<file path="src/rtl/dcache_snoop_responder.sv">
// rtl/dcache_snoop_responder.sv - data cache responder for coherence snoops and invalidates
module dcache_snoop_responder #(
    parameter int SETS  = 8,
    parameter int IDX_W = $clog2(SETS),
    parameter int TAG_W = 32 - IDX_W - 3
) (
    input  logic                 CLK,
    input  logic                 nRST,
    input  logic                 ccwait,
    input  logic                 ccinv,
    input  logic [31:0]          ccsnoopaddr,
    input  logic                 dwait,
    output logic                 cctrans,
    output logic                 ccwrite,
    output logic                 snp_busy,
    output logic [31:0]          snp_daddr,
    output logic [31:0]          snp_dstore,
    output logic                 snp_dWEN,
    output logic [IDX_W-1:0]     frm_idx,
    input  logic [1:0]           frm_valid,
    input  logic [1:0]           frm_dirty,
    input  logic [2*TAG_W-1:0]   frm_tag,
    input  logic [127:0]         frm_data,
    output logic                 upd_en,
    output logic                 upd_way,
    output logic                 upd_valid,
    output logic                 upd_dirty
);

    typedef enum logic [2:0] {IDLE, RESP, WB0, WB1, WAITREL} state_t;

    state_t             state;
    logic [TAG_W-1:0]   lat_tag;
    logic [IDX_W-1:0]   lat_idx;
    logic               lat_way;
    logic               lat_dirty;

    logic [TAG_W-1:0]   in_tag;
    logic [IDX_W-1:0]   in_idx;
    logic               hit0, hit1, hit, hit_way, hit_dirty;
    logic               wb_word;
    logic [1:0]         data_sel;
    logic               addr_unused;

    assign in_tag      = ccsnoopaddr[31:IDX_W+3];
    assign in_idx      = ccsnoopaddr[IDX_W+2:3];
    assign addr_unused = &{1'b0, ccsnoopaddr[2:0]};

    // Lookups only matter in IDLE, where frm_idx follows the incoming address.
    assign hit0      = frm_valid[0] && (frm_tag[TAG_W-1:0] == in_tag);
    assign hit1      = frm_valid[1] && (frm_tag[2*TAG_W-1:TAG_W] == in_tag);
    assign hit       = hit0 || hit1;
    assign hit_way   = !hit0;
    assign hit_dirty = hit && frm_dirty[hit_way];

    assign wb_word   = (state == WB1);
    assign data_sel  = {lat_way, wb_word};

    always_ff @(posedge CLK) begin
        if (!nRST) begin
            state     <= IDLE;
            lat_tag   <= '0;
            lat_idx   <= '0;
            lat_way   <= 1'b0;
            lat_dirty <= 1'b0;
        end else begin
            case (state)
                IDLE: if (ccwait) begin
                    lat_tag   <= in_tag;
                    lat_idx   <= in_idx;
                    lat_way   <= hit_way;
                    lat_dirty <= hit_dirty && !ccinv;
                    state     <= ccinv ? WAITREL : RESP;
                end
                RESP:    state <= lat_dirty ? WB0 : WAITREL;
                WB0:     if (!dwait) state <= WB1;
                WB1:     if (!dwait) state <= WAITREL;
                WAITREL: if (!ccwait) state <= IDLE;
                default: state <= IDLE;
            endcase
        end
    end

    // Outputs decode the registered state; everything is forced low during reset.
    always_comb begin
        cctrans    = 1'b0;
        ccwrite    = 1'b0;
        snp_busy   = 1'b0;
        snp_daddr  = '0;
        snp_dstore = '0;
        snp_dWEN   = 1'b0;
        frm_idx    = '0;
        upd_en     = 1'b0;
        upd_way    = 1'b0;
        upd_valid  = 1'b0;
        upd_dirty  = 1'b0;
        if (nRST) begin
            frm_idx = (state == IDLE) ? in_idx : lat_idx;
            case (state)
                IDLE: begin
                    snp_busy = ccwait;
                    if (ccwait && ccinv && hit) begin
                        upd_en  = 1'b1;
                        upd_way = hit_way;
                    end
                end
                RESP: begin
                    snp_busy = 1'b1;
                    cctrans  = 1'b1;
                    ccwrite  = lat_dirty;
                end
                WB0, WB1: begin
                    snp_busy   = 1'b1;
                    snp_dWEN   = 1'b1;
                    snp_daddr  = {lat_tag, lat_idx, wb_word, 2'b00};
                    snp_dstore = frm_data[32*data_sel +: 32];
                    if (wb_word && !dwait) begin
                        upd_en    = 1'b1;
                        upd_way   = lat_way;
                        upd_valid = 1'b1;
                    end
                end
                WAITREL: snp_busy = ccwait;
                default: ;
            endcase
        end
    end

endmodule

</file>
<file path="config.mk">
export PLATFORM = ihp-sg13g2
export DESIGN_NAME = dcache_snoop_responder
export DESIGN_NICKNAME = d
export VERILOG_FILES = /design/src/rtl/dcache_snoop_responder.sv
export SDC_FILE = /design/constraint.sdc
export NUM_CORES = 1
export LEC_CHECK = 0
export ABC_CLOCK_PERIOD_IN_PS = 2980
export BUFFER_PORTS_ARGS = -buffer_cell sg13g2_buf_4
export CORE_ASPECT_RATIO = 1.5
export CORE_MARGIN = 24
export CORE_UTILIZATION = 40
export DETAILED_ROUTE_END_ITERATION = 6
export PLACE_DENSITY_LB_ADDON = 0.3
export SYNTH_ARGS = -nofsm -noshare
export SYNTH_HDL_FRONTEND = slang
export SYNTH_SLANG_ARGS = --single-unit
</file>
<file path="constraint.sdc">
create_clock -name CLK -period 2.98 [get_ports CLK]
set_input_delay 0.596 -clock CLK [delete_from_list [all_inputs] [get_ports CLK]]
set_output_delay 0.596 -clock CLK [all_outputs]
set_load 0.02 [all_outputs]
</file>
-- After elaboration in Yosys (flattened, before gate mapping)
Index checks and enable logic that the tools add are counted.
- reductions and logical operators: 17
- order comparisons: 1
- muxes and demuxes: 33
- equality and inequality tests: 10
- shift-type cells: 1
- operators with widths (operator ; number):
    32-bit 2-to-1 mux ; 4
    128-bit by 8-bit indexed part select with 32-bit output ; 1
    26-bit == test ; 2
    3-bit 2-to-1 mux ; 8
    1-bit 2-to-1 mux ; 17
    3-bit one-hot mux with 5 select lines ; 1
    2-bit != test (second input constant) ; 4
    1-bit logical AND ; 7
    3-bit by 2-bit == test with 1-bit output (second input constant) ; 2
    1-bit one-hot mux with 2 select lines ; 3
    4-bit AND reduction ; 1
    2-bit OR reduction ; 2
    3-bit by 1-bit == test with 1-bit output (second input constant) ; 1
    3-bit == test (second input constant) ; 1
    1-bit zero test ; 3
    3-bit zero test ; 1
    3-bit OR reduction ; 1
    1-bit by 2-bit < comparator with 1-bit output (second input constant) ; 1
    2-bit AND reduction ; 1
    1-bit logical OR ; 1
- word-level logic and storage cells: 67
- register bits: 34

-- Longest topological paths before layout
Gate-level depths: netlist (run 1).
- depth in word-level cells: 7
- mapped depth: 7
- mapped depth without buffers: 6

-- Worst setup path before layout (run 1)
No wires, ideal clock.
- path type: input to output
- from: input port ccsnoopaddr[13]
- to: output port upd_way
- setup slack: 0.992 ns
- path buffers: 0
- data arrival time: 1.392 ns
- stages on the path: 6
- path through: xnor2_1 > nand4_1 > nor4_1 > nand3_1 > nand2b_1 > o21ai_1
- longest elaborated chain between the ends: 7
- RTL lines (element ; line ; source):
    start, declared ; 11 ; input logic [31:0] ccsnoopaddr,
    26-bit == test, on equally long branches ; 50, 51 ;
    1-bit logical AND, on equally long branches ; 50, 51 ;
    1-bit logical OR ; 52 ; assign hit = hit0 || hit1;
    1-bit logical AND ; 102 ; if (ccwait && ccinv && hit) begin
    1-bit 2-to-1 mux * ; 102 ;
    1-bit one-hot mux with 2 select lines * ; 99 ; case (state)
    1-bit 2-to-1 mux * ; 97 ; if (nRST) begin
    end, declared ; 25 ; output logic upd_way,
Every way passes the cells marked *; elsewhere a longest branch is shown, timed or not.

-- Worst setup path in the final report (run 1)
Same ends and word-level chain as after synthesis.

==> metrics.txt, run 1 <==
# TYPE chip_impl_metric gauge
chip_impl_info{name="status",value="finished, final reports clean"} 1
chip_impl_info{name="clk_root_buffer_cell",value="buf_8"} 1
chip_impl_metric{name="final.fill_count",unit=""} 683
chip_impl_info{name="most-common-layout-cells",value="290 x buf_4, 96 x and2_1, 38 x xnor2_1"} 1
chip_impl_metric{name="hold_violations",unit=""} 0
chip_impl_metric{name="internal_power",unit="mW"} 1.15
chip_impl_metric{name="yosys.area.top_type_share",unit=""} 0.278
chip_impl_metric{name="multi_input_area",unit="um2"} 4030
chip_impl_metric{name="syn_avg_cell_area",unit="um2"} 17.8
chip_impl_info{name="yosys_most_used_dff",value="dfrbpq_1"} 1
chip_impl_info{name="tritoncts",value="done"} 1
chip_impl_metric{name="post_layout_nets",unit=""} 898
chip_impl_metric{name="start_util",unit=""} 0.407
chip_impl_metric{name="cts_sinks",unit=""} 34
chip_impl_metric{name="min_period_over_period",unit=""} 0.797
chip_impl_metric{name="grt_pass1_vias",unit=""} 3710
chip_impl_metric{name="clock_latency",unit="ns"} 0.17
chip_impl_metric{name="fin_crit",unit="ns"} 2.37
chip_impl_info{name="path_cells",value="buf_4, xnor2_1, nand4_1, nor4_1, nand3_1, nand2b_1, o21ai_1, buf_4"} 1
chip_impl_metric{name="tapCellCount",unit=""} 0
chip_impl_metric{name="wl_final",unit="um"} 23600
chip_impl_metric{name="seq_area_frac_synth",unit=""} 0.278
chip_impl_info{name="crit_path_leading_delay_family",value="simple AND/OR/NAND/NOR gates"} 1
chip_impl_metric{name="cts-htree-levels",unit=""} 3
chip_impl_metric{name="cpPeakStageDelay",unit="ns"} 0.34
chip_impl_metric{name="worst_pin_slew",unit="ns"} 0.386
chip_impl_metric{name="slew_headroom",unit=""} 0.846
chip_impl_metric{name="number_of_antenna_violations_at_the_first_check_in_global_routing",unit=""} 0
chip_impl_metric{name="holdBufCountCts",unit=""} 0
chip_impl_metric{name="power.switching_fraction",unit=""} 0.183
chip_impl_metric{name="netlist-cell-type-count",unit=""} 32
chip_impl_info{name="unrepaired_setup_endpoints_after_global_routing",value="false"} 1
chip_impl_metric{name="gp_routability_congestion",unit=""} 0.692
chip_impl_info{name="crit_path_frequent_cell",value="buf_4"} 1
chip_impl_metric{name="ys_ff_latch",unit=""} 34
chip_impl_metric{name="fanout_violations",unit=""} 0
chip_impl_metric{name="detail_route.drc_violations",unit=""} 0
chip_impl_metric{name="clkSlewWorstSetupHoldPaths",unit="ns"} 0.03
chip_impl_metric{name="grt_pass1_wl",unit="um"} 32700
chip_impl_metric{name="crit_fanout",unit=""} 3
chip_impl_metric{name="critical_path_arrival",unit="ns"} 1.78
chip_impl_metric{name="cts.repair_timing.setup_buffer_count",unit=""} 0
chip_impl_metric{name="floorplan.die.height",unit="um"} 198
chip_impl_metric{name="route.detailed.vias_per_inst",unit=""} 5.08
chip_impl_metric{name="post_synthesis_cell_area",unit="um2"} 6000
chip_impl_metric{name="num_antenna_cells",unit=""} 0
chip_impl_metric{name="netlist_instances",unit=""} 337
chip_impl_metric{name="max_cap_violations",unit=""} 0
chip_impl_metric{name="worst_ir_drop_vdd",unit="mV"} 1.03
chip_impl_metric{name="f_max",unit="MHz"} 421
chip_impl_metric{name="seqCellArea",unit="um2"} 1670
chip_impl_metric{name="die_w",unit="um"} 148
chip_impl_metric{name="finalClockSkew",unit="ns"} 0.00290
chip_impl_metric{name="post_cts.resized_instances",unit=""} 0
chip_impl_metric{name="final_instance_area",unit="um2"} 10700
chip_impl_metric{name="final_layout_size_suffix_gt1_frac",unit=""} 0.451
chip_impl_metric{name="gr-usage-all-layers",unit=""} 0.108
chip_impl_metric{name="number_of_buffers_on_the_longest_clock_path",unit=""} 2
chip_impl_metric{name="dieArea",unit="um2"} 29300
chip_impl_metric{name="pwr_density_cell",unit="nW/um2"} 131
chip_impl_metric{name="numCtsBuffers",unit=""} 9
chip_impl_metric{name="route.antenna.remaining_nets",unit=""} 0
chip_impl_info{name="critPathCaptureType",value="primary output"} 1
chip_impl_metric{name="power_frac_seq",unit=""} 0.472
chip_impl_metric{name="routed-via-count",unit=""} 3462
chip_impl_metric{name="clkPwrFrac",unit=""} 0.254
chip_impl_metric{name="port-buffer-count",unit=""} 289
chip_impl_metric{name="combPwrFrac",unit=""} 0.274
chip_impl_metric{name="grt_max_degree",unit=""} 9
chip_impl_metric{name="rows",unit=""} 39
chip_impl_metric{name="boundaryPins",unit=""} 296
chip_impl_metric{name="power.net_switching",unit="mW"} 0.257
chip_impl_metric{name="wl_per_cell",unit="um"} 34.7
chip_impl_metric{name="first_iter_violations",unit=""} 130
chip_impl_metric{name="final-setup-viol-count",unit=""} 0
chip_impl_metric{name="overall_power_after_layout",unit="mW"} 1.40
chip_impl_metric{name="place_hpwl",unit="um"} 21900
chip_impl_metric{name="critical_path_buf_inv_count",unit=""} 2
chip_impl_info{name="min-delay-path-class",value="reg2reg"} 1
chip_impl_metric{name="grt.overflow.total",unit=""} 0
chip_impl_metric{name="timing.final.max_slew_violations",unit=""} 0
chip_impl_metric{name="totalNegativeSetupSlack",unit="ns"} 0
chip_impl_metric{name="placement.cell_area",unit="um2"} 10400
chip_impl_info{name="leading_cell_type_in_the_layout_fill_and_taps_excluded",value="buf_4"} 1
chip_impl_info{name="critPathLaunchType",value="input pin"} 1
chip_impl_info{name="critPathSlowestCell",value="nor4_1"} 1
chip_impl_metric{name="floorplan.core_area",unit="um2"} 14700
chip_impl_metric{name="critPathRequiredTime",unit="ns"} 2.38
chip_impl_metric{name="yosys_warnings",unit=""} 1
chip_impl_info{name="synthTopCellsByArea",value="dfrbpq_1 28%, mux4_1 20%, and2_1 15%"} 1
chip_impl_metric{name="firstDrtPassIters",unit=""} 4
chip_impl_metric{name="flow.area_growth_from_synthesis",unit="%"} 78.2
chip_impl_info{name="setup.worst_path.class",value="in2out"} 1
chip_impl_info{name="post-synth-top-area-cell",value="dfrbpq_1"} 1
chip_impl_metric{name="p_leak",unit="nW"} 360
==> routing by layer <==
layer   global-route usage  share of wire  wire (um)
Metal2               0.242           0.46      10900
Metal3               0.192           0.53      12500
Metal4            0.000312          0.012        291
Metal5                   0        0.00025          6
==> metrics by stage <==
| step | util | std cells | hold slack [ns] | setup slack [ns] |
|---|---|---|---|---|
| floorplan | - | 372 | 0.291 | 0.992 |
| global placement | 0.709 | 666 | 0.333 | 0.615 |
| detailed placement | 0.709 | 666 | 0.337 | 0.614 |
| CTS | 0.726 | 681 | 0.346 | 0.610 |
| global route | 0.726 | 681 | 0.372 | 0.472 |
| finish | 0.726 | 681 | 0.343 | 0.605 |
==> worst reg2reg max path: stages (launching register included) <==
cell and delay, ns:
dfrbpq_1 0.24, nor3_2 0.22, and2_1 0.25, buf_1 0.21
buf_1 0.27, mux2_1 0.22, and2_1 0.08
==> sequential cells by signal, indices dropped and copies added, names as in the netlist <==
name	cells
lat_tag	26
lat_idx	3
lat_dirty	1
lat_way	1
state	3
==> power groups by stage <==
stage | registers (mW) | clock network (mW) | logic (mW)
after global placement | 0.668 | 0 | 0.372
after CTS | 0.664 | 0.365 | 0.384
after floorplan | 0.662 | 0 | 0.190
after detailed placement | 0.669 | 0 | 0.383
final | 0.663 | 0.356 | 0.384
after global routing | 0.665 | 0.385 | 0.407
==> synth_stat cells, types with 4 or more instances <==
cell type / instances
and2_1: 96
xnor2_1: 38
dfrbpq_1: 34
mux2_1: 33
mux4_1: 32
buf_1: 16
xor2_1: 14
nand4_1: 12
nor2_1: 7
buf_4: 6
o21ai_1: 5
a21oi_1: 4
buf_2: 4
inv_1: 4
nand2b_1: 4
nor3_1: 4
==> cell families (layout without fill, tap and decap cells) <==
logic type	after synthesis	count (layout)	synth area share
buffers and inverters	31	340	0.0475
multiplexers	66	66	0.307
flip-flops	34	34	0.278
other	2	37	0.00242
AO/OA/AOI/OAI	10	10	0.0154
AND/OR/NAND/NOR	142	142	0.225
XOR/XNOR	52	52	0.126
==> final timing paths <==
kind | slack, ns | cells after the start | to | from
min | 0.34 | 2 | lat_dirty | lat_dirty
min reg2reg | 0.34 | 2 | lat_dirty | lat_dirty
max reg2reg | 1.36 | 6 | lat_tag[14] | state[0]
max | 0.61 | 8 | upd_way | ccsnoopaddr[13]
==> area by class of cell <==
class	count	share of cell area
tie cells	37	0.0251
clock buffers	9	0.0199
multi-input cells	270	0.377
repair buffers	321	0.417
flip-flops and latches	34	0.156
clock inverters	6	0.00306
inverters	4	0.00204
(Power assumes the default switching activity.)
==> run 2, diff against run 1 <==
--- a/config.mk
+++ b/config.mk
@@ -5,11 +5,11 @@
 export SDC_FILE = /design/constraint.sdc
 export NUM_CORES = 1
 export LEC_CHECK = 0
-export ABC_CLOCK_PERIOD_IN_PS = 2980
+export ABC_CLOCK_PERIOD_IN_PS = 1970
 export BUFFER_PORTS_ARGS = -buffer_cell sg13g2_buf_4
 export CORE_ASPECT_RATIO = 1.5
 export CORE_MARGIN = 24
-export CORE_UTILIZATION = 40
+export CORE_UTILIZATION = 39
 export DETAILED_ROUTE_END_ITERATION = 6
 export PLACE_DENSITY_LB_ADDON = 0.3
 export SYNTH_ARGS = -nofsm -noshare
==> constraint.sdc (replaced) <==
create_clock -name CLK -period 1.97 [get_ports CLK]
set_input_delay 0.394 -clock CLK [delete_from_list [all_inputs] [get_ports CLK]]
set_output_delay 0.394 -clock CLK [all_outputs]
set_load 0.02 [all_outputs]
==> metrics.txt, run 2 (synthesis gave the netlist of run 1 again) <==
# TYPE chip_impl_metric gauge
chip_impl_metric{name="cts-htree-levels",unit=""} 3
chip_impl_info{name="status",value="finished, final reports clean"} 1
chip_impl_metric{name="dieArea",unit="um2"} 29800
chip_impl_metric{name="floorplan.core_area",unit="um2"} 14900
chip_impl_metric{name="grt.overflow.total",unit=""} 0
chip_impl_metric{name="final.fill_count",unit=""} 685
chip_impl_metric{name="route.detailed.vias_per_inst",unit=""} 4.97
chip_impl_metric{name="cpPeakStageDelay",unit="ns"} 0.17
chip_impl_metric{name="gr-usage-all-layers",unit=""} 0.105
chip_impl_metric{name="f_max",unit="MHz"} 537
chip_impl_info{name="leading_cell_type_in_the_layout_fill_and_taps_excluded",value="buf_4"} 1
chip_impl_metric{name="start_util",unit=""} 0.404
chip_impl_metric{name="detail_route.drc_violations",unit=""} 0
chip_impl_info{name="clk_root_buffer_cell",value="buf_8"} 1
chip_impl_metric{name="num_antenna_cells",unit=""} 0
chip_impl_metric{name="layout_setup_ws",unit="ns"} 0.109
chip_impl_metric{name="layout.cells.non_filler",unit=""} 684
chip_impl_metric{name="routed-via-count",unit=""} 3401
chip_impl_metric{name="fin_crit",unit="ns"} 1.86
chip_impl_metric{name="finalClockSkew",unit="ns"} 0.00201
chip_impl_metric{name="grt_max_degree",unit=""} 9
chip_impl_info{name="tritoncts",value="done"} 1
chip_impl_metric{name="critical_path_arrival",unit="ns"} 1.47
chip_impl_metric{name="first_iter_violations",unit=""} 193
chip_impl_info{name="crit_path_frequent_cell",value="buf_4"} 1
chip_impl_metric{name="min_period_over_period",unit=""} 0.944
chip_impl_metric{name="post_layout_nets",unit=""} 901
chip_impl_metric{name="port-buffer-count",unit=""} 289
chip_impl_metric{name="number_of_buffers_on_the_longest_clock_path",unit=""} 2
chip_impl_metric{name="cts_sinks",unit=""} 34
chip_impl_metric{name="boundaryPins",unit=""} 296
chip_impl_info{name="critPathCaptureType",value="primary output"} 1
chip_impl_metric{name="wl_final",unit="um"} 23600
chip_impl_info{name="largestRegisters",value="lat_tag (26), lat_idx (3), state (3)"} 1
chip_impl_metric{name="grt_pass1_vias",unit=""} 3730
chip_impl_metric{name="clock_latency",unit="ns"} 0.17
chip_impl_metric{name="seqCellArea",unit="um2"} 1670
chip_impl_metric{name="critPathRequiredTime",unit="ns"} 1.58
chip_impl_info{name="setup.worst_path.class",value="in2out"} 1
chip_impl_metric{name="finalCoreUtilization",unit=""} 0.720
chip_impl_info{name="min-delay-path-class",value="reg2reg"} 1
chip_impl_metric{name="slew_headroom",unit=""} 0.886
chip_impl_metric{name="worst_pin_slew",unit="ns"} 0.287
chip_impl_info{name="critPathLaunchType",value="input pin"} 1
chip_impl_metric{name="floorplan.die.height",unit="um"} 200
chip_impl_metric{name="route.antenna.remaining_nets",unit=""} 0
chip_impl_metric{name="final-setup-viol-count",unit=""} 0
chip_impl_metric{name="grt_pass1_wl",unit="um"} 32600
chip_impl_info{name="most-common-layout-cells",value="289 x buf_4, 96 x and2_1, 38 x xnor2_1"} 1
chip_impl_metric{name="flow.area_growth_from_synthesis",unit="%"} 78.5
chip_impl_metric{name="numCtsBuffers",unit=""} 9
chip_impl_metric{name="fanout_violations",unit=""} 0
chip_impl_info{name="path_cells",value="buf_4, xnor2_1, nand4_1, nor4_2, buf_2, nand3_1, nand2b_1, o21ai_1, buf_4"} 1
chip_impl_metric{name="totalNegativeSetupSlack",unit="ns"} 0
chip_impl_metric{name="cts.repair_timing.setup_buffer_count",unit=""} 0
chip_impl_metric{name="number_of_antenna_violations_at_the_first_check_in_global_routing",unit=""} 0
chip_impl_metric{name="p_leak",unit="nW"} 371
chip_impl_metric{name="firstDrtPassIters",unit=""} 4
chip_impl_metric{name="wl_per_cell",unit="um"} 34.4
chip_impl_metric{name="hold_violations",unit=""} 0
chip_impl_metric{name="tapCellCount",unit=""} 0
chip_impl_metric{name="crit_fanout",unit=""} 3
chip_impl_metric{name="pwr_density_cell",unit="nW/um2"} 198
chip_impl_metric{name="rows",unit=""} 39
chip_impl_metric{name="final_layout_size_suffix_gt1_frac",unit=""} 0.455
chip_impl_metric{name="max_cap_violations",unit=""} 0
chip_impl_metric{name="multi_input_area",unit="um2"} 4040
chip_impl_metric{name="holdBufCountCts",unit=""} 0
chip_impl_metric{name="worst_ir_drop_vdd",unit="mV"} 2.67
chip_impl_metric{name="critical_path_buf_inv_count",unit=""} 3
chip_impl_metric{name="largest_register_ffs",unit=""} 26
chip_impl_info{name="critPathSlowestCell",value="nand4_1"} 1
chip_impl_metric{name="post_cts.resized_instances",unit=""} 0
chip_impl_metric{name="die_w",unit="um"} 149
chip_impl_metric{name="timing.final.max_slew_violations",unit=""} 0
chip_impl_metric{name="place.detailed.instances",unit=""} 669
chip_impl_info{name="crit_path_leading_delay_family",value="simple AND/OR/NAND/NOR gates"} 1
chip_impl_info{name="largest_register",value="lat_tag"} 1
chip_impl_metric{name="gp_routability_congestion",unit=""} 0.714
chip_impl_metric{name="place_hpwl",unit="um"} 21900
chip_impl_metric{name="clkSlewWorstSetupHoldPaths",unit="ns"} 0.02
chip_impl_metric{name="pre_cts_slack",unit="ns"} 0.104
## run 2: tightest hold or removal path, cell delays in order (launching register included)
cell and delay [ns]:
dfrbpq_1 0.20, nand3b_1 0.06, o21ai_1 0.05
## run 2: final cells by class
| class | count | share of cell area |
|---|---|---|
| tie | 37 | 0.0251 |
| inverter | 4 | 0.00203 |
| multi-input combinational | 270 | 0.378 |
| clock inverter | 6 | 0.00305 |
| clock buffer | 9 | 0.0198 |
| timing repair buffer | 324 | 0.417 |
| sequential | 34 | 0.156 |
## run 2: worst paths after layout
| path | startpoint | end | slack (ns) | cells after the start |
|---|---|---|---|---|
| worst max-delay path | ccsnoopaddr[16] | upd_way | 0.11 | 9 |
| worst min-delay path | lat_dirty | lat_dirty | 0.35 | 2 |
| worst max register to register | state[1] | lat_tag[23] | 0.44 | 6 |
| worst min register to register | lat_dirty | lat_dirty | 0.35 | 2 |
## run 2: power by group
part,internal [mW],total (mW),switching (mW)
logic,0.403,0.579,0.175
registers,0.986,1.00,0.0176
clock network,0.344,0.541,0.197
## run 2: through the flow
| stage | power, mW | instance area (um2) | hold slack, ns |
|---|---|---|---|
| final | 2.12 | 10700 | 0.350 |
| after global placement | 1.57 | 10400 | 0.333 |
| after global routing | 2.21 | 10700 | 0.379 |
| after floorplan | 1.29 | 6250 | 0.291 |
| after CTS | 2.14 | 10700 | 0.359 |
| after detailed placement | 1.59 | 10400 | 0.350 |
## run 2: layer usage
layer | wire [um] | track usage
Metal5 | 0 | 0
Metal4 | 342 | 0
Metal3 | 12900 | 0.193
Metal2 | 10300 | 0.232
==> run 3, diff against run 2 <==
--- a/config.mk
+++ b/config.mk
@@ -7,7 +7,7 @@
 export LEC_CHECK = 0
 export ABC_CLOCK_PERIOD_IN_PS = 1970
 export BUFFER_PORTS_ARGS = -buffer_cell sg13g2_buf_4
-export CORE_ASPECT_RATIO = 1.5
+export CORE_ASPECT_RATIO = 1.1
 export CORE_MARGIN = 24
 export CORE_UTILIZATION = 39
 export DETAILED_ROUTE_END_ITERATION = 6
==> metrics.txt, run 3 (synthesis gave the netlist of run 1 again) <==
# TYPE chip_impl_metric gauge
chip_impl_metric{name="min_period_over_period",unit=""} 0.963
chip_impl_metric{name="fin_crit",unit="ns"} 1.90
chip_impl_metric{name="wl_per_cell",unit="um"} 36.0
chip_impl_metric{name="first_iter_violations",unit=""} 140
chip_impl_metric{name="fanout_violations",unit=""} 0
chip_impl_metric{name="floorplan.core_area",unit="um2"} 14700
chip_impl_metric{name="gr-usage-all-layers",unit=""} 0.110
chip_impl_metric{name="critical_path_arrival",unit="ns"} 1.50
chip_impl_metric{name="number_of_antenna_violations_at_the_first_check_in_global_routing",unit=""} 0
chip_impl_metric{name="clock_latency",unit="ns"} 0.23
chip_impl_metric{name="final_instance_area",unit="um2"} 10800
chip_impl_metric{name="multi_input_area",unit="um2"} 4040
chip_impl_metric{name="final.fill_count",unit=""} 675
chip_impl_metric{name="totalNegativeSetupSlack",unit="ns"} 0
chip_impl_metric{name="seqCellArea",unit="um2"} 1670
chip_impl_metric{name="floorplan.die.height",unit="um"} 178
chip_impl_metric{name="p_leak",unit="nW"} 358
chip_impl_metric{name="final-setup-viol-count",unit=""} 0
chip_impl_info{name="most-common-layout-cells",value="289 x buf_4, 95 x and2_1, 38 x xnor2_1"} 1
chip_impl_metric{name="hold_violations",unit=""} 0
chip_impl_metric{name="numCtsBuffers",unit=""} 9
chip_impl_metric{name="cts-htree-levels",unit=""} 3
chip_impl_metric{name="tapCellCount",unit=""} 0
chip_impl_metric{name="worst_ir_drop_vdd",unit="mV"} 3.66
chip_impl_metric{name="rows",unit=""} 33
chip_impl_metric{name="worst_pin_slew",unit="ns"} 0.291
chip_impl_metric{name="firstDrtPassIters",unit=""} 4
chip_impl_metric{name="routed-via-count",unit=""} 3570
chip_impl_metric{name="largest_register_ffs",unit=""} 26
chip_impl_info{name="setup.worst_path.class",value="in2out"} 1
chip_impl_metric{name="number_of_buffers_on_the_longest_clock_path",unit=""} 2
chip_impl_metric{name="holdBufCountCts",unit=""} 0
chip_impl_metric{name="grt.overflow.total",unit=""} 0
chip_impl_info{name="critPathCaptureType",value="primary output"} 1
chip_impl_metric{name="critPathRequiredTime",unit="ns"} 1.58
chip_impl_metric{name="pwr_density_cell",unit="nW/um2"} 181
chip_impl_metric{name="place_hpwl",unit="um"} 22800
chip_impl_info{name="unrepaired_setup_endpoints_after_global_routing",value="true"} 1
chip_impl_metric{name="placement.cell_area",unit="um2"} 10500
chip_impl_info{name="status",value="finished, final reports clean"} 1
chip_impl_metric{name="grt_pass1_vias",unit=""} 3882
chip_impl_info{name="largest_register",value="lat_tag"} 1
chip_impl_metric{name="die_w",unit="um"} 166
chip_impl_info{name="min-delay-path-class",value="in2reg"} 1
chip_impl_metric{name="route.antenna.remaining_nets",unit=""} 0
chip_impl_metric{name="grt_max_degree",unit=""} 9
chip_impl_metric{name="crit_fanout",unit=""} 2
chip_impl_info{name="tritoncts",value="done"} 1
chip_impl_metric{name="timing.final.max_slew_violations",unit=""} 0
chip_impl_metric{name="grt_pass1_wl",unit="um"} 34300
chip_impl_metric{name="cts_sinks",unit=""} 34
chip_impl_metric{name="flow.area_growth_from_synthesis",unit="%"} 79.5
chip_impl_metric{name="boundaryPins",unit=""} 296
chip_impl_metric{name="port-buffer-count",unit=""} 289
chip_impl_metric{name="detail_route.drc_violations",unit=""} 0
chip_impl_info{name="clk_root_buffer_cell",value="buf_4"} 1
chip_impl_metric{name="max_cap_violations",unit=""} 0
chip_impl_info{name="largestRegisters",value="lat_tag (26), lat_idx (3), state (3)"} 1
chip_impl_metric{name="start_util",unit=""} 0.407
chip_impl_metric{name="route.detailed.vias_per_inst",unit=""} 5.18
chip_impl_metric{name="clkSlewWorstSetupHoldPaths",unit="ns"} 0.04
chip_impl_metric{name="dieArea",unit="um2"} 29600
chip_impl_metric{name="num_antenna_cells",unit=""} 0
chip_impl_metric{name="post_layout_nets",unit=""} 906
chip_impl_metric{name="gp_routability_congestion",unit=""} 0.704
chip_impl_metric{name="slew_headroom",unit=""} 0.884
chip_impl_info{name="critPathLaunchType",value="input pin"} 1
chip_impl_metric{name="wl_final",unit="um"} 24800
chip_impl_metric{name="finalClockSkew",unit="ns"} 0.00607
chip_impl_metric{name="final_layout_size_suffix_gt1_frac",unit=""} 0.453
chip_impl_info{name="leading_cell_type_in_the_layout_fill_and_taps_excluded",value="buf_4"} 1
chip_impl_metric{name="f_max",unit="MHz"} 527
-- run 3: changes by cell type in the layout (fill, tap and decap cells not counted), sizes merged --
cell and delta:
buf +5
-- run 3: area by class of cell --
class,count,share of cell area
Timing Repair Buffer,329,0.427
Multi-Input combinational cell,270,0.376
Sequential cell,34,0.155
Tie cell,37,0.0249
Clock buffer,9,0.0121
Clock inverter,6,0.00303
Inverter,4,0.00202
-- run 3: final timing paths --
check | depth (start not counted) | slack [ns] | end | from
setup reg to reg | 6 | 0.42 | lat_tag[16] | state[0]
hold / removal | 2 | 0.33 | lat_idx[0] | nRST
hold reg to reg | 2 | 0.34 | lat_dirty | lat_dirty
setup / recovery | 10 | 0.07 | upd_way | frm_tag[40]
-- run 3: metrics by stage --
stage	setup WS [ns]	power, mW	utilization	hold slack, ns	cells
2_1_floorplan	0.386	1.29	-	0.291	372
3_3_place_gp	0.0774	1.57	0.711	0.322	672
3_5_place_dp	0.0785	1.59	0.711	0.327	672
4_1_cts	0.0554	1.95	0.722	0.327	687
5_1_grt	-0.00167	2.03	0.731	0.320	689
6_report	0.0720	1.95	0.731	0.332	689
-- run 3: worst max-delay path, stage by stage --
cell      delay [ns]
buf_8           0.06
xnor2_1         0.08
nand4_1         0.17
nor4_2          0.16
buf_2           0.12
nand3_1         0.09
buf_1           0.09
nand2b_1        0.08
o21ai_1         0.12
buf_4           0.14
-- run 3: where the power goes --
group / internal (mW) / switching, mW
registers: 0.983 / 0.0167
logic: 0.414 / 0.178
clock network: 0.177 / 0.180
total: 1.57 / 0.375
-- run 3: timing repair --
item,in CTS,in global routing
gates resized for setup,0,14
endpoints found under the hold margin,0,0
setup buffers,0,2
endpoints found under the setup margin,0,10
-- run 3: layer usage --
| metal | share of wire | vias to the layer above | routed length [um] | global-route usage |
|---|---|---|---|---|
| Metal4 | 0.011 | 0 | 278 | 0 |
| Metal2 | 0.47 | 1618 | 11800 | 0.251 |
| Metal5 | 0 | - | 0 | 0 |
| Metal3 | 0.51 | 43 | 12700 | 0.195 |
| Metal1 | - | 1909 | - | - |
